Note: the PDK is modified. The flow below ran on IHP SG13G2 with a modified .lib file, in which the cells' delays, pin capacitances and power were randomly rescaled. The results are therefore not those of the original IHP SG13G2. The other PDK files (.lef, .gds, wire RC) are unchanged.

===== src/rtl/cache_controller_if.sv =====
// CPU, cache-array and memory signal bundle for the cache sequencer.
// Pure wiring; adds no latency.
// Flow control lives in the protocol: cpu_ready pulse, mem_req/mem_ack hold.
interface cache_controller_if #(
    parameter int CASHENTRIES = 256,
    parameter int WAYS        = 4,
    parameter int DATALENGTH  = 32,
    parameter int TAGLENGTH   = 8,
    parameter int CNTLENGTH   = 16
);
    localparam int INDEXLENGTH = $clog2(CASHENTRIES / WAYS);
    localparam int ADDRLENGTH  = TAGLENGTH + INDEXLENGTH;

    // CPU side
    logic                   cpu_req;
    logic                   cpu_we;
    logic [ADDRLENGTH-1:0]  cpu_addr;
    logic [DATALENGTH-1:0]  cpu_wdata;
    logic [DATALENGTH-1:0]  cpu_rdata;
    logic                   cpu_ready;
    logic                   cfg_enable;
    logic                   stats_clr;
    logic [CNTLENGTH-1:0]   hit_count;
    logic [CNTLENGTH-1:0]   miss_count;

    // Cache array side
    logic [TAGLENGTH-1:0]   c_tag;
    logic [INDEXLENGTH-1:0] c_index;
    logic [DATALENGTH-1:0]  c_datain;
    logic                   c_re;
    logic                   c_we;
    logic                   c_loade;
    logic                   c_enable;
    logic                   c_hit;
    logic [DATALENGTH-1:0]  c_dataout;

    // Memory side
    logic                   mem_req;
    logic                   mem_we;
    logic [ADDRLENGTH-1:0]  mem_addr;
    logic [DATALENGTH-1:0]  mem_wdata;
    logic                   mem_ack;
    logic [DATALENGTH-1:0]  mem_rdata;

    // Controller view
    modport slave (
        input  cpu_req, cpu_we, cpu_addr, cpu_wdata, cfg_enable, stats_clr,
        output cpu_rdata, cpu_ready, hit_count, miss_count,
        output c_tag, c_index, c_datain, c_re, c_we, c_loade, c_enable,
        input  c_hit, c_dataout,
        output mem_req, mem_we, mem_addr, mem_wdata,
        input  mem_ack, mem_rdata
    );

    // Environment view (CPU, cache array and memory together)
    modport master (
        output cpu_req, cpu_we, cpu_addr, cpu_wdata, cfg_enable, stats_clr,
        input  cpu_rdata, cpu_ready, hit_count, miss_count,
        input  c_tag, c_index, c_datain, c_re, c_we, c_loade, c_enable,
        output c_hit, c_dataout,
        input  mem_req, mem_we, mem_addr, mem_wdata,
        output mem_ack, mem_rdata
    );
endinterface


===== src/rtl/cache_controller.sv =====
// Sequencer between CPU, set-associative cache array and word memory (write-through, no-write-allocate, bypass mode).
// Latency: read hit 3, read miss 4+memory waits, write 3+waits, bypass 2+waits cycles to cpu_ready.
// One request at a time: cpu_req is only looked at in IDLE; memory stalls hold mem_req until mem_ack.
module cache_controller #(
    parameter int CASHENTRIES = 256,
    parameter int WAYS        = 4,
    parameter int DATALENGTH  = 32,
    parameter int TAGLENGTH   = 8,
    parameter int CNTLENGTH   = 16
) (
    input  logic               clk,
    input  logic               reset,
    cache_controller_if.slave  bus
);
    localparam int INDEXLENGTH = $clog2(CASHENTRIES / WAYS);
    localparam int ADDRLENGTH  = TAGLENGTH + INDEXLENGTH;

    typedef enum logic [2:0] {
        IDLE, LOOKUP, RD_HIT, MEM_RD, FILL, MEM_WR, RESPOND
    } state_t;

    state_t                 state;
    state_t                 state_nxt;
    logic                   we_q;
    logic                   mode_q;
    logic [ADDRLENGTH-1:0]  addr_q;
    logic [DATALENGTH-1:0]  wdata_q;
    logic [DATALENGTH-1:0]  rdata_q;
    logic [CNTLENGTH-1:0]   hit_cnt;
    logic [CNTLENGTH-1:0]   miss_cnt;

    logic                   c_re;
    logic                   c_we;
    logic                   c_loade;
    logic                   c_enable;
    logic [DATALENGTH-1:0]  c_datain;
    logic                   mem_req;
    logic                   mem_we;
    logic                   cpu_ready;

    // State register
    always_ff @(posedge clk) begin
        if (reset) state <= IDLE;
        else       state <= state_nxt;
    end

    // Next state and per-state strobes; the cache is only touched in cached-mode states
    always_comb begin
        state_nxt = state;
        c_re      = 1'b0;
        c_we      = 1'b0;
        c_loade   = 1'b0;
        c_enable  = 1'b0;
        c_datain  = '0;
        mem_req   = 1'b0;
        mem_we    = 1'b0;
        cpu_ready = 1'b0;
        unique case (state)
            IDLE: begin
                if (bus.cpu_req) begin
                    if (bus.cfg_enable) state_nxt = LOOKUP;
                    else if (bus.cpu_we) state_nxt = MEM_WR;
                    else                 state_nxt = MEM_RD;
                end
            end
            LOOKUP: begin
                c_enable = 1'b1;
                c_re     = ~we_q;
                c_we     = we_q;
                c_datain = wdata_q;
                if (we_q)           state_nxt = MEM_WR;
                else if (bus.c_hit) state_nxt = RD_HIT;
                else                state_nxt = MEM_RD;
            end
            RD_HIT: state_nxt = RESPOND;
            MEM_RD: begin
                mem_req = 1'b1;
                if (bus.mem_ack) state_nxt = mode_q ? FILL : RESPOND;
            end
            FILL: begin
                c_enable  = 1'b1;
                c_loade   = 1'b1;
                c_datain  = rdata_q;
                state_nxt = RESPOND;
            end
            MEM_WR: begin
                mem_req = 1'b1;
                mem_we  = 1'b1;
                if (bus.mem_ack) state_nxt = RESPOND;
            end
            RESPOND: begin
                cpu_ready = 1'b1;
                state_nxt = IDLE;
            end
            default: state_nxt = IDLE;
        endcase
    end

    // Request capture at acceptance; held stable for the whole transaction
    always_ff @(posedge clk) begin
        if (reset) begin
            we_q    <= 1'b0;
            mode_q  <= 1'b0;
            addr_q  <= '0;
            wdata_q <= '0;
        end else if (state == IDLE && bus.cpu_req) begin
            we_q    <= bus.cpu_we;
            mode_q  <= bus.cfg_enable;
            addr_q  <= bus.cpu_addr;
            wdata_q <= bus.cpu_wdata;
        end
    end

    // Read data register doubles as the fill buffer; writes never touch it
    always_ff @(posedge clk) begin
        if (reset)                            rdata_q <= '0;
        else if (state == RD_HIT)             rdata_q <= bus.c_dataout;
        else if (state == MEM_RD && bus.mem_ack) rdata_q <= bus.mem_rdata;
    end

    // Saturating hit/miss counters, only cached lookups count, clear wins
    always_ff @(posedge clk) begin
        if (reset || bus.stats_clr) begin
            hit_cnt  <= '0;
            miss_cnt <= '0;
        end else if (state == LOOKUP) begin
            if (bus.c_hit) begin
                if (hit_cnt != '1) hit_cnt <= hit_cnt + CNTLENGTH'(1);
            end else begin
                if (miss_cnt != '1) miss_cnt <= miss_cnt + CNTLENGTH'(1);
            end
        end
    end

    assign bus.c_tag      = addr_q[ADDRLENGTH-1 -: TAGLENGTH];
    assign bus.c_index    = addr_q[INDEXLENGTH-1:0];
    assign bus.c_datain   = c_datain;
    assign bus.c_re       = c_re;
    assign bus.c_we       = c_we;
    assign bus.c_loade    = c_loade;
    assign bus.c_enable   = c_enable;
    assign bus.mem_req    = mem_req;
    assign bus.mem_we     = mem_we;
    assign bus.mem_addr   = addr_q;
    assign bus.mem_wdata  = wdata_q;
    assign bus.cpu_ready  = cpu_ready;
    assign bus.cpu_rdata  = rdata_q;
    assign bus.hit_count  = hit_cnt;
    assign bus.miss_count = miss_cnt;
endmodule


===== src/flat_wrapper.sv =====
// flat-port wrapper written by rule: the top's interface ports become plain ports
module cache_controller_flat 
#(
    parameter int CASHENTRIES = 256,
    parameter int WAYS        = 4,
    parameter int DATALENGTH  = 32,
    parameter int TAGLENGTH   = 8,
    parameter int CNTLENGTH   = 16
)
  (clk, reset, bus_cpu_req, bus_cpu_we, bus_cpu_addr, bus_cpu_wdata, bus_cfg_enable, bus_stats_clr, bus_cpu_rdata, bus_cpu_ready, bus_hit_count, bus_miss_count, bus_c_tag, bus_c_index, bus_c_datain, bus_c_re, bus_c_we, bus_c_loade, bus_c_enable, bus_c_hit, bus_c_dataout, bus_mem_req, bus_mem_we, bus_mem_addr, bus_mem_wdata, bus_mem_ack, bus_mem_rdata);
  cache_controller_if #(.CASHENTRIES(CASHENTRIES), .WAYS(WAYS), .DATALENGTH(DATALENGTH), .TAGLENGTH(TAGLENGTH), .CNTLENGTH(CNTLENGTH)) bus_i ();
  input  logic clk;
  input  logic reset;
  input wire logic [$bits(bus_i.cpu_req)-1:0] bus_cpu_req;
  input wire logic [$bits(bus_i.cpu_we)-1:0] bus_cpu_we;
  input wire logic [$bits(bus_i.cpu_addr)-1:0] bus_cpu_addr;
  input wire logic [$bits(bus_i.cpu_wdata)-1:0] bus_cpu_wdata;
  input wire logic [$bits(bus_i.cfg_enable)-1:0] bus_cfg_enable;
  input wire logic [$bits(bus_i.stats_clr)-1:0] bus_stats_clr;
  output wire logic [$bits(bus_i.cpu_rdata)-1:0] bus_cpu_rdata;
  output wire logic [$bits(bus_i.cpu_ready)-1:0] bus_cpu_ready;
  output wire logic [$bits(bus_i.hit_count)-1:0] bus_hit_count;
  output wire logic [$bits(bus_i.miss_count)-1:0] bus_miss_count;
  output wire logic [$bits(bus_i.c_tag)-1:0] bus_c_tag;
  output wire logic [$bits(bus_i.c_index)-1:0] bus_c_index;
  output wire logic [$bits(bus_i.c_datain)-1:0] bus_c_datain;
  output wire logic [$bits(bus_i.c_re)-1:0] bus_c_re;
  output wire logic [$bits(bus_i.c_we)-1:0] bus_c_we;
  output wire logic [$bits(bus_i.c_loade)-1:0] bus_c_loade;
  output wire logic [$bits(bus_i.c_enable)-1:0] bus_c_enable;
  input wire logic [$bits(bus_i.c_hit)-1:0] bus_c_hit;
  input wire logic [$bits(bus_i.c_dataout)-1:0] bus_c_dataout;
  output wire logic [$bits(bus_i.mem_req)-1:0] bus_mem_req;
  output wire logic [$bits(bus_i.mem_we)-1:0] bus_mem_we;
  output wire logic [$bits(bus_i.mem_addr)-1:0] bus_mem_addr;
  output wire logic [$bits(bus_i.mem_wdata)-1:0] bus_mem_wdata;
  input wire logic [$bits(bus_i.mem_ack)-1:0] bus_mem_ack;
  input wire logic [$bits(bus_i.mem_rdata)-1:0] bus_mem_rdata;
  assign bus_i.cpu_req = bus_cpu_req;
  assign bus_i.cpu_we = bus_cpu_we;
  assign bus_i.cpu_addr = bus_cpu_addr;
  assign bus_i.cpu_wdata = bus_cpu_wdata;
  assign bus_i.cfg_enable = bus_cfg_enable;
  assign bus_i.stats_clr = bus_stats_clr;
  assign bus_cpu_rdata = bus_i.cpu_rdata;
  assign bus_cpu_ready = bus_i.cpu_ready;
  assign bus_hit_count = bus_i.hit_count;
  assign bus_miss_count = bus_i.miss_count;
  assign bus_c_tag = bus_i.c_tag;
  assign bus_c_index = bus_i.c_index;
  assign bus_c_datain = bus_i.c_datain;
  assign bus_c_re = bus_i.c_re;
  assign bus_c_we = bus_i.c_we;
  assign bus_c_loade = bus_i.c_loade;
  assign bus_c_enable = bus_i.c_enable;
  assign bus_i.c_hit = bus_c_hit;
  assign bus_i.c_dataout = bus_c_dataout;
  assign bus_mem_req = bus_i.mem_req;
  assign bus_mem_we = bus_i.mem_we;
  assign bus_mem_addr = bus_i.mem_addr;
  assign bus_mem_wdata = bus_i.mem_wdata;
  assign bus_i.mem_ack = bus_mem_ack;
  assign bus_i.mem_rdata = bus_mem_rdata;
  cache_controller #(.CASHENTRIES(CASHENTRIES), .WAYS(WAYS), .DATALENGTH(DATALENGTH), .TAGLENGTH(TAGLENGTH), .CNTLENGTH(CNTLENGTH)) u_core (.clk(clk), .reset(reset), .bus(bus_i));
endmodule

===== config.mk =====
export PLATFORM = ihp-sg13g2
export DESIGN_NAME = cache_controller_flat
export DESIGN_NICKNAME = d
export VERILOG_FILES = /design/src/rtl/cache_controller_if.sv /design/src/rtl/cache_controller.sv /design/src/flat_wrapper.sv
export SDC_FILE = /design/constraint.sdc
export NUM_CORES = 1
export LEC_CHECK = 0
export ABC_AREA = 1
export BUFFER_PORTS_ARGS = -buffer_cell sg13g2_buf_4
export CAP_MARGIN = 10
export CORE_ASPECT_RATIO = 0.5
export CORE_MARGIN = 20
export CORE_UTILIZATION = 40
export DETAILED_ROUTE_END_ITERATION = 8
export LIB_FILES = /design/modified/sg13g2_stdcell_typ_1p20V_25C.lib
export PLACE_DENSITY_LB_ADDON = 0.1
export SLEW_MARGIN = 20
export SYNTH_ARGS = -nofsm -noshare
export SYNTH_HDL_FRONTEND = slang
export SYNTH_SLANG_ARGS = --single-unit

===== constraint.sdc =====
create_clock -name clk -period 1.7 [get_ports clk]
set_input_delay 0 -clock clk [delete_from_list [all_inputs] [get_ports clk]]
set_output_delay 0 -clock clk [all_outputs]
set_load 0.02 [all_outputs]

===== ihp-sg13g2_excerpts/config.mk =====
# From ihp-sg13g2/config.mk (excerpt)
# The design's config.mk overrides what is set with ?=.
export DONT_USE_CELLS += \
sg13g2_lgcp_1 \
sg13g2_sighold \
sg13g2_slgcp_1 \
sg13g2_dfrbp_2
export IO_PLACER_V ?= Metal2
export IO_PLACER_H ?= Metal3
export MIN_ROUTING_LAYER    ?= Metal2
export MAX_ROUTING_LAYER    ?= Metal5

===== ihp-sg13g2_excerpts/tech.lef =====
# From ihp-sg13g2/lef/sg13g2_tech.lef (excerpt)
LAYER Metal1
  TYPE ROUTING ;
  DIRECTION HORIZONTAL ;
  PITCH 0.42 ;
  WIDTH 0.16 ;
END Metal1
LAYER Metal2
  TYPE ROUTING ;
  DIRECTION VERTICAL ;
  PITCH 0.48 ;
  WIDTH 0.20 ;
END Metal2
LAYER Metal3
  TYPE ROUTING ;
  DIRECTION HORIZONTAL ;
  PITCH 0.42 ;
  WIDTH 0.20 ;
END Metal3
LAYER Metal4
  TYPE ROUTING ;
  DIRECTION VERTICAL ;
  PITCH 0.48 ;
  WIDTH 0.20 ;
END Metal4
LAYER Metal5
  TYPE ROUTING ;
  DIRECTION HORIZONTAL ;
  PITCH 0.42 ;
  WIDTH 0.20 ;
END Metal5
# From ihp-sg13g2/lef/sg13g2_stdcell.lef (excerpt)
SITE CoreSite
  CLASS CORE ;
  SIZE 0.48 BY 3.78 ;
END CoreSite

===== ihp-sg13g2_excerpts/setRC.tcl =====
# From ihp-sg13g2/setRC.tcl (excerpt)
# kohm/um and pF/um, for estimates until the routed wires are extracted.
set_layer_rc -layer Metal2 -resistance 2.53519E-03 -capacitance 1.69121E-04
set_layer_rc -layer Metal3 -resistance 1.54329E-03 -capacitance 1.82832E-04
set_layer_rc -layer Metal4 -resistance 6.31424E-04 -capacitance 1.66454E-04
set_layer_rc -layer Metal5 -resistance 6.84051E-04 -capacitance 8.57431E-05
set_wire_rc -signal -resistance 2.07259E-03 -capacitance 1.73072E-04
set_wire_rc -clock -resistance 2.48603E-03 -capacitance 1.44812E-04

===== ihp-sg13g2_excerpts/modified/cells.lib =====
/* modified .lib: these are not the original PDK's values */
/* An excerpt, not the whole library; the values are the modified ones that the flow read. It holds,
   for a selection of cell families, the type with the most instances after synthesis (run 1). Some
   cells of the worst setup path after synthesis (run 1) are included. Delay tables are given for
   some arcs of that path, cut to the rows and columns near its slews and loads. The other tables
   are samples, cut to their first index points. Everything else is left out. */
/* /design/modified/sg13g2_stdcell_typ_1p20V_25C.lib (modified) */
library (sg13g2_stdcell_typ_1p20V_25C) {
  delay_model : table_lookup;
  capacitive_load_unit (1,pf);
  leakage_power_unit : "1pW";
  time_unit : "1ns";
  voltage_unit : "1V";
  nom_voltage : 1.2;
  power_lut_template (POWER_7x7ds1) {
    variable_1 : input_transition_time;
    variable_2 : total_output_net_capacitance;
  }
  lu_table_template (TIMING_DELAY_7x7ds1) {
    variable_1 : input_net_transition;
    variable_2 : total_output_net_capacitance;
  }
  power_lut_template (passive_POWER_7x1ds1) {
    variable_1 : input_transition_time;
  }
  cell (sg13g2_a21oi_1) {
    area : 9.072;
    cell_leakage_power : 254.139;
    pin (Y) {
      direction : "output";
      function : "!((A1*A2)+B1)";
      max_capacitance : 0.3;
      timing () {
        related_pin : "A1";
        timing_sense : negative_unate;
        timing_type : combinational;
        cell_rise (TIMING_DELAY_7x7ds1) {
          index_1 ("0.0186, 0.0966");
          index_2 ("0.001, 0.0234, 0.039");
          values ( \
            "0.0417501, 0.159046, 0.239175", \
            "0.0646565, 0.187934, 0.268441" \
          );
        }
      }
      internal_power () {
        related_pin : "B1";
        rise_power (POWER_7x7ds1) {
          index_1 ("0.0186, 0.0966");
          index_2 ("0.001, 0.0234, 0.039");
          values ( \
            "0.00218273, 0.00261823, 0.00257806", \
            "0.00212488, 0.00237601, 0.00242276" \
          );
        }
      }
    }
    pin (A1) {
      direction : "input";
      capacitance : 0.00232072;
    }
    pin (A2) {
      direction : "input";
      capacitance : 0.00234811;
    }
    pin (B1) {
      direction : "input";
      capacitance : 0.00221628;
    }
  }
  cell (sg13g2_and3_1) {
    area : 12.7008;
    cell_leakage_power : 275.725;
    pin (X) {
      direction : "output";
      function : "(A*B*C)";
      max_capacitance : 0.3;
      timing () {
        related_pin : "A";
        timing_sense : positive_unate;
        timing_type : combinational;
        cell_rise (TIMING_DELAY_7x7ds1) {
          index_1 ("0.0186, 0.0966, 0.174");
          index_2 ("0.001, 0.0234, 0.039");
          values ( \
            "0.0566373, 0.10427, 0.131967", \
            "0.076671, 0.124625, 0.152503", \
            "0.0912549, 0.140176, 0.168068" \
          );
        }
      }
    }
    pin (A) {
      direction : "input";
      capacitance : 0.00261179;
    }
    pin (B) {
      direction : "input";
      capacitance : 0.00258984;
    }
    pin (C) {
      direction : "input";
      capacitance : 0.00259815;
    }
  }
  cell (sg13g2_buf_1) {
    area : 7.2576;
    cell_leakage_power : 239.388;
    pin (X) {
      direction : "output";
      function : "A";
      max_capacitance : 0.3;
    }
    pin (A) {
      direction : "input";
      capacitance : 0.00181071;
    }
  }
  cell (sg13g2_buf_4) {
    area : 14.5152;
    pin (X) {
      direction : "output";
      function : "A";
      max_capacitance : 1.2;
      timing () {
        related_pin : "A";
        timing_sense : positive_unate;
        timing_type : combinational;
        cell_fall (TIMING_DELAY_7x7ds1) {
          index_1 ("0.0186, 0.0966");
          index_2 ("0.001, 0.0936");
          values ( \
            "0.0505801, 0.102583", \
            "0.0808745, 0.133695" \
          );
        }
      }
    }
    pin (A) {
      direction : "input";
      capacitance : 0.00296172;
    }
  }
  cell (sg13g2_dfrbpq_1) {
    area : 48.9888;
    cell_leakage_power : 786.195;
    pin (Q) {
      direction : "output";
      function : "IQ";
      max_capacitance : 0.3;
      timing () {
        related_pin : "CLK";
        timing_sense : non_unate;
        timing_type : rising_edge;
        cell_rise (TIMING_DELAY_7x7ds1) {
          index_1 ("0.0186, 0.0966, 0.174");
          index_2 ("0.0234, 0.039, 0.0648");
          values ( \
            "0.192754, 0.230439, 0.292966", \
            "0.225941, 0.263727, 0.325942", \
            "0.248168, 0.285944, 0.34815" \
          );
        }
      }
    }
    pin (CLK) {
      direction : "input";
      capacitance : 0.00288047;
      internal_power () {
        rise_power (passive_POWER_7x1ds1) {
          index_1 ("0.0186, 0.0966");
          values ( \
            "0.0127038, 0.0122596" \
          );
        }
      }
    }
    pin (D) {
      direction : "input";
      capacitance : 0.0014764;
    }
    pin (RESET_B) {
      direction : "input";
      capacitance : 0.00529013;
    }
    ff (IQ,IQN) {
      clear : "RESET_B'";
      clocked_on : "CLK";
      next_state : "D";
    }
  }
  cell (sg13g2_inv_1) {
    area : 5.4432;
    cell_leakage_power : 116.556;
    pin (Y) {
      direction : "output";
      function : "!(A)";
      max_capacitance : 0.3;
      timing () {
        related_pin : "A";
        timing_sense : negative_unate;
        timing_type : combinational;
        cell_rise (TIMING_DELAY_7x7ds1) {
          index_1 ("0.0186, 0.0966, 0.174");
          index_2 ("0.001, 0.0234");
          values ( \
            "0.0176856, 0.0730113", \
            "0.0342567, 0.109546", \
            "0.042535, 0.138486" \
          );
        }
      }
    }
    pin (A) {
      direction : "input";
      capacitance : 0.0025807;
    }
  }
  cell (sg13g2_nand2_1) {
    area : 7.2576;
    cell_leakage_power : 166.553;
    pin (Y) {
      direction : "output";
      function : "!(A*B)";
      max_capacitance : 0.3;
    }
    pin (A) {
      direction : "input";
      capacitance : 0.0024819;
    }
    pin (B) {
      direction : "input";
      capacitance : 0.00256118;
    }
  }
  cell (sg13g2_nand2_2) {
    area : 10.8864;
    pin (Y) {
      direction : "output";
      function : "!(A*B)";
      max_capacitance : 0.6;
      timing () {
        related_pin : "A";
        timing_sense : negative_unate;
        timing_type : combinational;
        cell_fall (TIMING_DELAY_7x7ds1) {
          index_1 ("0.0186, 0.0966, 0.174");
          index_2 ("0.001, 0.0468");
          values ( \
            "0.0283142, 0.131057", \
            "0.0496375, 0.173283", \
            "0.0616686, 0.20996" \
          );
        }
      }
    }
    pin (A) {
      direction : "input";
      capacitance : 0.00480879;
    }
    pin (B) {
      direction : "input";
      capacitance : 0.00491329;
    }
  }
  cell (sg13g2_nor2_1) {
    area : 7.2576;
    cell_leakage_power : 171.652;
    pin (Y) {
      direction : "output";
      function : "!(A+B)";
      max_capacitance : 0.3;
    }
    pin (A) {
      direction : "input";
      capacitance : 0.00243254;
    }
    pin (B) {
      direction : "input";
      capacitance : 0.00233525;
    }
  }
  cell (sg13g2_nor3_2) {
    area : 16.3296;
    pin (Y) {
      direction : "output";
      function : "!(A+B+C)";
      max_capacitance : 0.6;
      timing () {
        related_pin : "C";
        timing_sense : negative_unate;
        timing_type : combinational;
        cell_rise (TIMING_DELAY_7x7ds1) {
          index_1 ("0.0186, 0.0966, 0.174");
          index_2 ("0.001, 0.0468");
          values ( \
            "0.0337975, 0.185074", \
            "0.050755, 0.206472", \
            "0.0611675, 0.228817" \
          );
        }
      }
    }
    pin (A) {
      direction : "input";
      capacitance : 0.00460775;
    }
    pin (B) {
      direction : "input";
      capacitance : 0.00460144;
    }
    pin (C) {
      direction : "input";
      capacitance : 0.00445748;
    }
  }
  cell (sg13g2_nor4_2) {
    area : 21.7728;
    pin (Y) {
      direction : "output";
      function : "!(A+B+C+D)";
      max_capacitance : 0.6;
      timing () {
        related_pin : "D";
        timing_sense : negative_unate;
        timing_type : combinational;
        cell_rise (TIMING_DELAY_7x7ds1) {
          index_1 ("0.0186, 0.0966");
          index_2 ("0.001, 0.0468");
          values ( \
            "0.0454541, 0.248137", \
            "0.0631722, 0.266838" \
          );
        }
      }
    }
    pin (A) {
      direction : "input";
      capacitance : 0.0046071;
    }
    pin (B) {
      direction : "input";
      capacitance : 0.00457373;
    }
    pin (C) {
      direction : "input";
      capacitance : 0.00453765;
    }
    pin (D) {
      direction : "input";
      capacitance : 0.00442718;
    }
  }
  cell (sg13g2_o21ai_1) {
    area : 9.072;
    cell_leakage_power : 179.829;
    pin (Y) {
      direction : "output";
      function : "!((A1+A2)*B1)";
      max_capacitance : 0.3;
      timing () {
        related_pin : "A1";
        timing_sense : negative_unate;
        timing_type : combinational;
        cell_rise (TIMING_DELAY_7x7ds1) {
          index_1 ("0.0186, 0.0966");
          index_2 ("0.001, 0.0234");
          values ( \
            "0.046789, 0.156539", \
            "0.0667438, 0.179222" \
          );
        }
      }
      internal_power () {
        related_pin : "B1";
        rise_power (POWER_7x7ds1) {
          index_1 ("0.0186, 0.0966");
          index_2 ("0.001, 0.0234");
          values ( \
            "0.00141543, 0.00184466", \
            "0.00128725, 0.0016474" \
          );
        }
      }
    }
    pin (A1) {
      direction : "input";
      capacitance : 0.00262981;
    }
    pin (A2) {
      direction : "input";
      capacitance : 0.00260567;
    }
    pin (B1) {
      direction : "input";
      capacitance : 0.00250351;
    }
  }
  cell (sg13g2_tiehi) {
    area : 7.2576;
    cell_leakage_power : 90.5831;
    pin (L_HI) {
      direction : "output";
      function : "1";
    }
  }
  cell (sg13g2_xnor2_1) {
    area : 14.5152;
    cell_leakage_power : 424.592;
    pin (Y) {
      direction : "output";
      function : "!(A^B)";
      max_capacitance : 0.3;
      timing () {
        related_pin : "A";
        timing_sense : non_unate;
        timing_type : combinational;
        cell_rise (TIMING_DELAY_7x7ds1) {
          index_1 ("0.0186, 0.0966");
          index_2 ("0.001, 0.0234");
          values ( \
            "0.0516763, 0.177094", \
            "0.0778409, 0.207654" \
          );
        }
      }
    }
    pin (A) {
      direction : "input";
      capacitance : 0.00505961;
    }
    pin (B) {
      direction : "input";
      capacitance : 0.00457948;
    }
  }
}

The following results are with the modified .lib, not the original.
# Yosys cells after proc, flatten, opt, wreduce, memory -nomap -nowiden
# Cells that the tools add are included.
# W data, S select, Z words.
# op_classes
addsub,2
n_lt_le_gt_ge,0
shift,0
eq_ne,11
reduce_logical,11
n_div,0
n_mul,0
bitwise,2
muxes,19
# op_table
op,count
$mux W32,2
$pmux W32 S2,1
$add A16 B1 Y16 const B,2
$ne A16 B16 Y1 const B,2
$mux W3,6
$pmux W3 S5,1
$eq A3 B3 Y1 const B,3
$reduce_and A3 Y1,3
$mux W1,8
$eq A3 B2 Y1 const B,2
$ne A2 B2 Y1 const B,3
$reduce_or A2 Y1,3
$eq A3 B1 Y1 const B,1
$logic_not A3 Y1,1
$logic_and A1 B1 Y1,2
$mux W2,1
$not A1 Y1,2
$reduce_bool A2 Y1,1
$logic_or A1 B1 Y1,1
# word_totals
latch_bits,0
n_memories,0
ramBits,0
out_inout_bits,163
word_cells,53
reg_bits,115
romBits,0

# Logic depth before layout (Yosys ltp)
# Gate-level depths: netlist (run 1).
# logic_depth
ltp_word,4
depth_mapped,12
ltp_nobuf,12

# Least setup slack after synthesis (run 1)
# Ideal clock, no wire load.
# synth_timing
path_type,register to register
startpoint,register u_core.miss_cnt[0] (netlist: u_core.bus.miss_count[0])
endpoint,register u_core.miss_cnt[0] (netlist: u_core.bus.miss_count[0])
path_buffers,1
period_less_slack_ps,1232
required_ps,1594
setup_slack_ps,468
arrival_time_ps,1125
setup_ps,106
stages_incl_launch_ff,13
cell_sequence,dfrbpq_1 > nand2_2 > nor4_2 > nand2_2 > nor4_2 > nand2_2 > nor3_2 > nand2_2 > nor4_2 > nor2_1 > buf_4 > nor2_1 > nor3_2
# synth_between
elab_chain_cells,2
word_cells_on_any_way,3
classes_between,add/sub: 1; eq/ne: 1; reduce/logical: 1
# synth_rtl
element,line_no,source
"start, declared",cache_controller.sv:30,logic [CNTLENGTH-1:0] miss_cnt;
"start signal, assigned",cache_controller.sv:130,if (miss_cnt != '1) miss_cnt <= miss_cnt + CNTLENGTH'(1);
branches (longest 2 deep; another with $add A16 B1 Y16),-,
# Several ways; the timed one is not identified.
# A chain may end at the register's enable or synchronous reset.

# Worst setup path in the final report (run 1)
# layout_timing
startpoint,register u_core.miss_cnt[0] (netlist: u_core.bus.miss_count[0])
endpoint,register u_core.miss_cnt[2] (netlist: u_core.bus.miss_count[2])
# Same word-level chain as after synthesis.

# The excerpt's cells in the synthesized netlist (run 1)
# synth_cells_by_type
lib_cell,count,area_um2
inv_1,126,685.8
o21ai_1,123,1115.9
a21oi_1,119,1079.6
dfrbpq_1,115,5633.7
nand2_1,69,500.8
buf_1,60,435.5
nor2_1,53,384.7
nor3_2,42,685.8
xnor2_1,14,203.2
nand2_2,8,87.1
nor4_2,6,130.6
buf_4,2,29.0
and3_1,1,12.7
tiehi,1,7.3
other types (8),56,584.2
total,795,11575.8

# Cell delays on the worst setup path before layout (run 1)
# Ideal clock, no wire load.
# synth_launch
path_type,register to register
launch_clk_at_ns,0.0000
# synth_arcs
lib_cell,arc,edges,input_transition_ns,fanout,load_pF,arc_delay_ns
dfrbpq_1,CLK->Q,rise->rise,0.0000,5,0.0352,0.2132
nand2_2,A->Y,rise->fall,0.1307,4,0.0136,0.0918
nor4_2,D->Y,fall->rise,0.0713,3,0.0097,0.0960
nand2_2,A->Y,rise->fall,0.1068,3,0.0114,0.0800
nor4_2,D->Y,fall->rise,0.0614,3,0.0120,0.1039
nand2_2,A->Y,rise->fall,0.1195,4,0.0134,0.0885
nor3_2,C->Y,fall->rise,0.0689,2,0.0095,0.0733
nand2_2,A->Y,rise->fall,0.0744,3,0.0090,0.0641
nor4_2,D->Y,fall->rise,0.0508,6,0.0189,0.1321
nor2_1,B->Y,rise->fall,0.1594,1,0.0028,0.0440
buf_4,A->X,fall->fall,0.0304,10,0.0311,0.0721
nor2_1,B->Y,fall->rise,0.0313,1,0.0046,0.0443
nor3_2,C->Y,rise->fall,0.0468,1,0.0015,0.0222
# synth_capture
arrival_time_ns,1.1255
required_ns,1.5938
setup_slack_ns,0.4683

The following results are with the modified .lib, not the original.
==> impl_metrics.env, run 1 <==
export IMPL_cts_buffers=49
export IMPL_mappedNetlistArea_um2=11600
export IMPL_num_nets_final=1487
export IMPL_timing_fmax_mhz=658
export IMPL_cp_required_ns=1.86
export IMPL_detailroute_wirelength_metal4_mm=1.71
export IMPL_filler_cell_count=1285
export IMPL_diodes=0
export IMPL_hold_path_class="in -> reg"
export IMPL_setup_tns_ns=0
export IMPL_post_synth_top_area_cell="sg13g2_dfrbpq_1"
export IMPL_setup_repair_after_global_routing_missed_its_margin="false"
export IMPL_antenna_violations_before_repair=0
export IMPL_worst_case_setup_margin_in_the_final_layout_ns=0.179
export IMPL_yosys_cell_types_count=22
export IMPL_ys_seq_elements=115
export IMPL_detailedPlace_worstSlack_ns=0.204
export IMPL_fraction_of_final_layout_cells_with_drive_strength_greater_than_1_pct=29.5
export IMPL_initial_utilization_pct=41.2
export IMPL_critical_path_class="reg -> reg"
export IMPL_path_max_fanout=7
export IMPL_numPlacedInstances=1198
export IMPL_min_period_over_period_pct=89.5
export IMPL_drt_pass1_iterations=5
export IMPL_holdPathStages=3
export IMPL_grt_pass1_vias=7208
export IMPL_core_area_um2=28100
export IMPL_floorplan_tapcells=0
export IMPL_reg2reg_depth=12
export IMPL_final_hold_worst_slack_ns=0.0326
export IMPL_ys_dominant_reg_cell="sg13g2_dfrbpq_1"
export IMPL_die_outline_area_um2=45000
export IMPL_clockBufferDepth=3
export IMPL_worst_ep_arrival_time_ns=1.68
export IMPL_cellLeakagePower_nw=1240
export IMPL_buffer_ports_inserted=280
export IMPL_clk_root_buffer_cell="sg13g2_buf_8"
export IMPL_yosys_warning_total=1
export IMPL_power_per_cell_area_nw_per_um2=607
export IMPL_place_gp_congestion=0.546
export IMPL_outcome="complete, but fails checks"
export IMPL_hold_buffers=120
export IMPL_post_synth_inst_count=795
export IMPL_io_pin_count=281
export IMPL_wl_metal3_mm=11.4
export IMPL_worst_pin_slew_ns=0.438
export IMPL_grt_pass1_wl_mm=51.3
export IMPL_fanout_violations=1
export IMPL_cts_htree_levels=5
export IMPL_synth_top_cell_area_share_pct=48.7
export IMPL_chipWidth_um=281
export IMPL_first_iter_violations=533
export IMPL_timing_clock_skew_ns=0.00532
export IMPL_drc=0
export IMPL_fp_row_count=31
export IMPL_num_vias=7132
export IMPL_grt_start_max_net_pins=17
export IMPL_maxCapViolations=0
export IMPL_failed_checks="fanout limit"
export IMPL_synth_area_leaders="sg13g2_dfrbpq_1 49%, sg13g2_o21ai_1 9.6%, sg13g2_a21oi_1 9.3%, sg13g2_inv_1 5.9%, sg13g2_nor3_2 5.9%"
export IMPL_ctsResizeCount=0
export IMPL_hold_violations=0
export IMPL_floorplan_die_height_um=160
export IMPL_detailed_place_area_um2=16500
export IMPL_final_setup_viol_count=0
export IMPL_dpl_hpwl_mm=25.8
export IMPL_timing_critical_path_to_type="flip-flop"
export IMPL_cts_clock_pin_slew_for_the_worst_setup_and_hold_paths_ns=0.02
export IMPL_drt_metal2_wl_mm=20.6
export IMPL_tritoncts_num_sinks=115
export IMPL_critPathLaunchType="flip-flop"
export IMPL_final_area_um2=20100
export IMPL_yosysMostFrequentCell="sg13g2_inv_1"
export IMPL_clk_insertion_delay_late_ns=0.26
export IMPL_finalWirelength_mm=33.8
export IMPL_synth_yosys_seq_area_share_pct=48.7
export IMPL_area_growth_syn_to_layout_pct=74.0
export IMPL_cts_tree="done"
export IMPL_antenna_left=0
export IMPL_worst_ir_drop_vdd_uv=9540
export IMPL_min_period_ns=1.52
export IMPL_detail_route_wl_per_cell_um=24.5
export IMPL_instances_no_fill=1380
export IMPL_report_final_slew_viol_count=0
export IMPL_gr_total_overflow=0
export IMPL_vias_per_cell=5.17
export IMPL_postCtsSetupBuffers=0
export IMPL_grtUsageTotal_pct=9.87
export IMPL_timing_slew_headroom_pct=82.5
export IMPL_ys_top_cells_by_count="126 x sg13g2_inv_1, 123 x sg13g2_o21ai_1, 119 x sg13g2_a21oi_1"
export IMPL_postSynthAreaPerCell_um2=14.6
==> power breakdown <==
| group | total, mW | internal, mW | switching (mW) |
|---|---|---|---|
| clock | 3.61 | 2.59 | 1.02 |
| sequential | 5.38 | 5.13 | 0.248 |
| combinational | 3.23 | 1.42 | 1.80 |
| total | 12.2 | 9.15 | 3.07 |
==> layer usage <==
metal | GRT usage, % | part of all wire, % | vias to the layer above
Metal5 | 0 | 0 | -
Metal4 | 0.219 | 5.1 | 0
Metal3 | 12.3 | 34 | 219
Metal2 | 28.6 | 61 | 3194
Metal1 | - | - | 3719
==> stage by stage <==
step                      power, mW  utilization (%)
after floorplan                6.83                -
after global placement         8.23             58.6
after detailed placement       8.28             58.6
after CTS                      12.2             71.6
after global routing           12.8             71.6
final                          12.2             71.6
==> path summary, 6_finish.rpt <==
kind | slack (ns) | startpoint | endpoint
worst max register to register | 0.18 | u_core.bus.miss_count[0]$_SDFFE_PP0P_ | u_core.bus.miss_count[2]$_SDFFE_PP0P_
worst min-delay path | 0.03 | reset | u_core.bus.cpu_rdata[20]$_SDFFE_PP0P_
worst max-delay path | 0.18 | u_core.bus.miss_count[0]$_SDFFE_PP0P_ | u_core.bus.miss_count[2]$_SDFFE_PP0P_
worst min register to register | 0.26 | u_core.bus.mem_wdata[4]$_SDFFE_PP0P_ | u_core.bus.mem_wdata[4]$_SDFFE_PP0P_
==> cell usage in the layout (no fill, tap or decap) <==
master,Yosys,layout
sg13g2_nand2_1,69,69
sg13g2_nand2_2,8,8
sg13g2_xor2_1,4,4
sg13g2_a221oi_1,1,1
sg13g2_dfrbpq_1,115,115
sg13g2_nor2_1,53,53
sg13g2_tiehi,1,115
sg13g2_buf_4,2,293
sg13g2_buf_2,0,3
sg13g2_nor2b_1,12,12
sg13g2_nor4_1,4,4
sg13g2_and3_1,1,1
sg13g2_buf_1,60,70
sg13g2_dlygate4sd3_1,0,120
sg13g2_buf_8,2,33
sg13g2_inv_1,126,126
sg13g2_o21ai_1,123,123
sg13g2_nor2_2,6,6
sg13g2_xnor2_1,14,14
sg13g2_nor3_2,42,42
sg13g2_nor4_2,6,6
sg13g2_a21oi_1,119,119
sg13g2_nor3_1,26,26
sg13g2_buf_16,0,16
sg13g2_a22oi_1,1,1
==> registers in the layout (all words and copies together) (netlist names) <==
| name | flops |
|---|---|
| u_core.bus.mem_wdata | 32 |
| u_core.state | 3 |
| u_core.bus.hit_count | 16 |
| u_core.we_q | 1 |
| u_core.mode_q | 1 |
| u_core.bus.cpu_rdata | 32 |
| u_core.bus.miss_count | 16 |
| u_core.bus.mem_addr | 14 |
==> cells by family after synthesis <==
family          after synthesis  share of synthesized area [%]
compound gates              244                           19.2
simple gates                227                           19.5
buf+inv                     190                           10.3
flops                       115                           48.7
xor+xnor                     18                           2.26
other cells                   1                         0.0627
==> critical path, stage by stage (launching register included) <==
cell and delay (ns):
sg13g2_dfrbpq_1 0.20, sg13g2_nand2_2 0.10, sg13g2_nor4_2 0.12, sg13g2_nand2_2 0.10, sg13g2_nor4_2 0.12, sg13g2_nand2_2 0.12
sg13g2_nor3_2 0.09, sg13g2_nand2_2 0.08, sg13g2_nor4_2 0.17, sg13g2_nor2_1 0.12, sg13g2_buf_1 0.12, sg13g2_nor2_1 0.06
sg13g2_nor3_2 0.02
==> area by class of cell <==
| class | instances | area, µm² | area share [%] |
|---|---|---|---|
| inverter | 126 | 686 | 3.40 |
| clock buffer | 62 | 1690 | 8.40 |
| timing repair buffer | 473 | 6560 | 32.6 |
| tie | 115 | 835 | 4.14 |
| sequential | 115 | 5630 | 28.0 |
| multi-input combinational | 489 | 4740 | 23.5 |
No activity file was read; power rests on OpenSTA's default activity.
==> run 2, diff against run 1 <==
- ABC_AREA: 1 -> 0
The following results are with the modified .lib, not the original.
==> impl_metrics.env, run 2 <==
export IMPL_outcome="complete, but fails checks"
export IMPL_failed_checks="fanout limit"
export IMPL_gr_total_overflow=0
export IMPL_critPathMaxStageDelay_ns=0.23
export IMPL_worst_ep_arrival_time_ns=1.40
export IMPL_initial_utilization_pct=41.8
export IMPL_core_area_um2=26800
export IMPL_cts_htree_levels=5
export IMPL_timing_critical_path_to_type="output pin"
export IMPL_io_pin_count=281
export IMPL_clockBufferDepth=3
export IMPL_antenna_violations_before_repair=0
export IMPL_postSynthAreaPerCell_um2=15.0
export IMPL_yosys_warning_total=1
export IMPL_grt_pass1_wl_mm=49.7
export IMPL_hold_buffers=114
export IMPL_ctsResizeCount=0
export IMPL_vias_per_cell=5.13
export IMPL_cts_buffers=49
export IMPL_power_per_cell_area_nw_per_um2=590
export IMPL_yosysMostFrequentCell="sg13g2_nand2_1"
export IMPL_drc=0
export IMPL_post_synth_top_area_cell="sg13g2_dfrbpq_1"
export IMPL_synth_area_leaders="sg13g2_dfrbpq_1 50%, sg13g2_nand2_1 9.0%, sg13g2_a21oi_1 8.3%, sg13g2_or2_1 5.7%, sg13g2_buf_1 3.2%"
export IMPL_worstSetupStartpoint="u_core.state[1]$_SDFFE_PP0P_"
export IMPL_ys_seq_elements=115
export IMPL_worst_pin_slew_ns=0.334
export IMPL_detail_route_wl_per_cell_um=25.0
export IMPL_reg2reg_depth=8
export IMPL_fanout_violations=1
export IMPL_worst_ir_drop_vdd_uv=6940
export IMPL_maxCapViolations=0
export IMPL_report_final_slew_viol_count=0
export IMPL_critical_path_class="reg -> out"
export IMPL_worst_hold_startpoint="bus_c_dataout[26]"
export IMPL_buffer_ports_inserted=280
export IMPL_tritoncts_num_sinks=115
export IMPL_dpl_hpwl_mm=25.7
export IMPL_timing_fmax_mhz=715
export IMPL_post_synth_inst_count=748
export IMPL_cp_required_ns=1.70
export IMPL_cp_cell_instances="buf_1 -> nand2b_1 -> nor2_1 -> buf_2 -> buf_1 -> a22oi_1 -> inv_1 -> buf_4"
export IMPL_finalWirelength_mm=32.8
export IMPL_first_iter_violations=350
export IMPL_ys_dominant_reg_cell="sg13g2_dfrbpq_1"
export IMPL_hold_path_class="in -> reg"
export IMPL_postCtsSetupBuffers=0
export IMPL_holdPathStages=5
export IMPL_hold_violations=0
export IMPL_setup_reg_to_reg_worst_slack_ns=0.32
export IMPL_fp_row_count=30
export IMPL_final_area_um2=19500
export IMPL_diodes=0
export IMPL_path_max_fanout=7
export IMPL_clk_root_buffer_cell="sg13g2_buf_8"
export IMPL_grt_pass1_vias=6819
export IMPL_drt_pass1_iterations=4
export IMPL_clk_insertion_delay_late_ns=0.26
export IMPL_ys_top_cells_by_count="139 x sg13g2_nand2_1, 115 x sg13g2_dfrbpq_1, 102 x sg13g2_a21oi_1"
export IMPL_critPathMostFrequentCell="sg13g2_buf_1"
export IMPL_regToRegStartpoint="u_core.state[0]$_SDFFE_PP0P_"
export IMPL_antenna_left=0
export IMPL_yosys_cell_types_count=33
export IMPL_cellLeakagePower_nw=1150
export IMPL_min_period_over_period_pct=82.3
export IMPL_synth_yosys_seq_area_share_pct=50.3
export IMPL_detailed_place_area_um2=15900
export IMPL_worst_path_max_delay_cell="sg13g2_nor2_1"
export IMPL_timing_clock_skew_ns=0.00574
export IMPL_setup_repair_after_global_routing_missed_its_margin="false"
export IMPL_num_nets_final=1419
export IMPL_fraction_of_final_layout_cells_with_drive_strength_greater_than_1_pct=27.0
export IMPL_floorplan_tapcells=0
export IMPL_final_setup_viol_count=0
export IMPL_synth_top_cell_area_share_pct=50.3
export IMPL_die_outline_area_um2=43800
export IMPL_num_vias=6726
export IMPL_cts_tree="done"
export IMPL_floorplan_die_height_um=158
export IMPL_cts_clock_pin_slew_for_the_worst_setup_and_hold_paths_ns=0.02
export IMPL_critPathLaunchType="flip-flop"
export IMPL_final_cell_mix="293 x sg13g2_buf_4, 139 x sg13g2_nand2_1, 115 x sg13g2_dfrbpq_1, 115 x sg13g2_tiehi, 114 x sg13g2_dlygate4sd3_1"
export IMPL_place_gp_congestion=0.537
export IMPL_setup_tns_ns=0
export IMPL_area_growth_syn_to_layout_pct=74.1
export IMPL_r2r_end="u_core.bus.cpu_rdata[6]$_SDFFE_PP0P_"
export IMPL_hold_path_end="u_core.bus.cpu_rdata[26]$_SDFFE_PP0P_"
export IMPL_mostFrequentLayoutCell="sg13g2_buf_4"
export IMPL_grt_start_max_net_pins=17
export IMPL_min_period_ns=1.40
export IMPL_chipWidth_um=277
export IMPL_timing_slew_headroom_pct=86.7
export IMPL_mappedNetlistArea_um2=11200
export IMPL_grtUsageTotal_pct=9.79
run 2: through the flow:
step	utilization (%)	hold slack, ns	worst slack [ns]	std cells	total power, mW
detailed placement	59.5	0.147	0.553	1136	7.57
CTS	72.8	0.00288	0.277	1312	11.5
floorplan	-	0.0873	0.741	862	6.44
finish	72.8	0.0156	0.301	1312	11.5
global placement	59.5	0.145	0.594	1136	7.53
global route	72.8	0.00259	0.147	1312	12.0
run 2: power breakdown:
group          switching (mW)  internal [mW]  total, mW
registers               0.203           4.84       5.04
clock network            1.04           2.59       3.63
logic                    1.54           1.30       2.84
run 2: kinds of logic (layout without fill, tap and decap cells):
family	count (synthesis)	count (layout)	synth area share, %
compound gates	178	178	15.1
flops	115	115	50.3
other cells	1	115	0.0648
xor+xnor	17	17	2.20
buf+inv	116	566	7.90
simple gates	321	321	24.4
run 2: worst max-delay path by stage:
stage,cells past startpoint,endpoint
after floorplan,7,u_core.bus.hit_count[13]$_SDFFE_PP0P_
after global placement,8,bus_c_datain[15]
after detailed placement,8,bus_c_datain[17]
after CTS,8,bus_c_datain[17]
after global routing,8,bus_c_datain[20]
final,8,bus_c_datain[22]
run 2: area by class of cell:
cell class	count	area, µm²
tie	115	835
fill	1240	7290
clock buffer	62	1690
inverter	39	212
sequential	115	5630
timing repair buffer	465	6450
multi-input combinational	516	4670
run 2: routing by layer:
metal,wire length [µm],track usage (%)
Metal5,0,0
Metal4,860,0
Metal3,11200,12.3
Metal2,20800,29.2
run 2: worst max-delay path: cells and delay by family (launching register included):
kind | cells | cell delay [ns]
buffers and inverters | 5 | 0.49
AO/OA/AOI/OAI | 1 | 0.09
AND/OR/NAND/NOR | 2 | 0.38
flip-flops | 1 | 0.17
==> run 3, diff against run 2 <==
- clock period: 1.7 -> 1.3 ns (I/O delays scaled with it)
The following results are with the modified .lib, not the original.
==> impl_metrics.env, run 3 (synthesis results as in run 2) <==
export IMPL_io_pin_count=281
export IMPL_maxCapViolations=0
export IMPL_hold_path_class="in -> reg"
export IMPL_cellLeakagePower_nw=1150
export IMPL_grt_pass1_wl_mm=50.6
export IMPL_place_gp_congestion=0.534
export IMPL_area_growth_syn_to_layout_pct=74.1
export IMPL_report_final_slew_viol_count=0
export IMPL_timing_clock_skew_ns=0.00462
export IMPL_critPathMaxStageDelay_ns=0.30
export IMPL_grtUsageTotal_pct=9.98
export IMPL_cts_htree_levels=5
export IMPL_num_vias=6767
export IMPL_clk_root_buffer_cell="sg13g2_buf_8"
export IMPL_drt_pass1_iterations=4
export IMPL_dpl_hpwl_mm=26.1
export IMPL_final_cell_mix="293 x sg13g2_buf_4, 139 x sg13g2_nand2_1, 115 x sg13g2_dfrbpq_1, 115 x sg13g2_tiehi, 106 x sg13g2_dlygate4sd3_1"
export IMPL_clk_insertion_delay_late_ns=0.26
export IMPL_clockBufferDepth=3
export IMPL_worst_ep_arrival_time_ns=1.40
export IMPL_gr_total_overflow=0
export IMPL_floorplan_tapcells=0
export IMPL_outcome="complete, but fails checks"
export IMPL_finalCoreUtilization_pct=72.8
export IMPL_final_area_um2=19500
export IMPL_cp_buffers_inverters=3
export IMPL_cp_cell_instances="nand2b_2 -> or2_2 -> buf_2 -> buf_1 -> or2_1 -> a21oi_1 -> dlygate4sd3_1"
export IMPL_failed_checks="fanout limit"
export IMPL_final_setup_viol_count=0
export IMPL_p_total_mw=15.2
export IMPL_timing_critical_path_to_type="flip-flop"
export IMPL_setup_repair_after_global_routing_missed_its_margin="false"
export IMPL_drt_metal2_wl_mm=21.2
export IMPL_timing_slew_headroom_pct=89.9
export IMPL_cts_buffers=49
export IMPL_critical_path_class="reg -> reg"
export IMPL_min_period_over_period_pct=95.6
export IMPL_fraction_of_final_layout_cells_with_drive_strength_greater_than_1_pct=27.9
export IMPL_first_iter_violations=367
export IMPL_worst_path_max_delay_cell="sg13g2_dlygate4sd3_1"
export IMPL_setup_tns_ns=0
export IMPL_cts_clock_pin_slew_for_the_worst_setup_and_hold_paths_ns=0.02
export IMPL_floorplan_die_height_um=158
export IMPL_grt_pass1_vias=6930
export IMPL_worst_pin_slew_ns=0.253
export IMPL_buffer_ports_inserted=280
export IMPL_path_max_fanout=8
export IMPL_tritoncts_num_sinks=115
export IMPL_cp_required_ns=1.46
export IMPL_finalWirelength_mm=33.8
export IMPL_power_per_cell_area_nw_per_um2=778
export IMPL_antenna_violations_before_repair=0
export IMPL_cts_tree="done"
export IMPL_antenna_left=0
export IMPL_die_outline_area_um2=43800
export IMPL_filler_cell_count=1200
export IMPL_mostFrequentLayoutCell="sg13g2_buf_4"
export IMPL_timing_fmax_mhz=804
export IMPL_core_area_um2=26800
export IMPL_wl_metal3_mm=11.6
export IMPL_detailed_place_area_um2=16000
export IMPL_fanout_violations=1
export IMPL_family_of_cells_with_the_greatest_summed_delay_on_the_critical_path="buffers and inverters"
export IMPL_detailroute_wirelength_metal4_um=983
export IMPL_num_nets_final=1424
export IMPL_worst_ir_drop_vdd_uv=12200
export IMPL_detail_route_wl_per_cell_um=25.7
export IMPL_initial_utilization_pct=41.8
export IMPL_vias_per_cell=5.14
export IMPL_drc=0
export IMPL_min_period_ns=1.24
export IMPL_diodes=0
export IMPL_chipWidth_um=277
export IMPL_critPathLaunchType="flip-flop"
export IMPL_final_hold_worst_slack_ns=0.0149
export IMPL_grt_start_max_net_pins=17
export IMPL_fp_row_count=30
export IMPL_hold_violations=0
run 3: path summary, 6_finish.rpt:
| kind | startpoint | to | cells after the start | slack (ns) |
|---|---|---|---|---|
| setup / recovery | u_core.state[2]$_SDFFE_PP0P_ | u_core.bus.cpu_rdata[8]$_SDFFE_PP0P_ | 7 | 0.06 |
| hold / removal | bus_mem_rdata[21] | u_core.bus.cpu_rdata[21]$_SDFFE_PP0P_ | 4 | 0.01 |
| setup reg to reg | u_core.state[2]$_SDFFE_PP0P_ | u_core.bus.cpu_rdata[8]$_SDFFE_PP0P_ | 7 | 0.06 |
| hold reg to reg | u_core.bus.hit_count[5]$_SDFFE_PP0P_ | u_core.bus.hit_count[5]$_SDFFE_PP0P_ | 2 | 0.24 |
run 3: repair_timing:
item                       4_1_cts  5_1_grt
hold endpoints to repair        87        0
resized for setup                0        8
setup buffers                    0        3
hold buffers                   106        0
setup endpoints to repair        0       12
run 3: worst reg2reg max path, stage delays in order, from the launching register on:
cell	delay, ns
sg13g2_dfrbpq_1	0.19
sg13g2_nand2b_2	0.16
sg13g2_or2_2	0.15
sg13g2_buf_2	0.10
sg13g2_buf_1	0.11
sg13g2_or2_1	0.09
sg13g2_a21oi_1	0.06
sg13g2_dlygate4sd3_1	0.30
run 3: final cells by class:
cell class              count  area [µm²]  share of cell area [%]
repair buffers            470        6430                    33.0
flip-flops and latches    115        5630                    28.9
multi-input cells         516        4670                    24.0
clock buffers              62        1690                    8.69
tie cells                 115         835                    4.28
inverters                  39         214                    1.10
run 3: metrics by stage:
step / setup WS (ns) / cells
final: 0.0566 / 1317
after global routing: 0.00335 / 1317
after CTS: 0.0103 / 1314
after detailed placement: 0.203 / 1146
after global placement: 0.271 / 1146
after floorplan: 0.341 / 862
run 3: report_power, final:
part / switching, mW / internal, mW / total [mW]
sequential: 0.265 / 6.32 / 6.59
clock: 1.38 / 3.39 / 4.77
combinational: 2.09 / 1.70 / 3.79
run 3: layer usage:
layer,vias up,part of all wire [%],GRT usage [%]
Metal1,3573,-,-
Metal5,-,0,0
Metal3,130,34,12.7
Metal2,3064,63,29.4
Metal4,0,2.9,0.0927
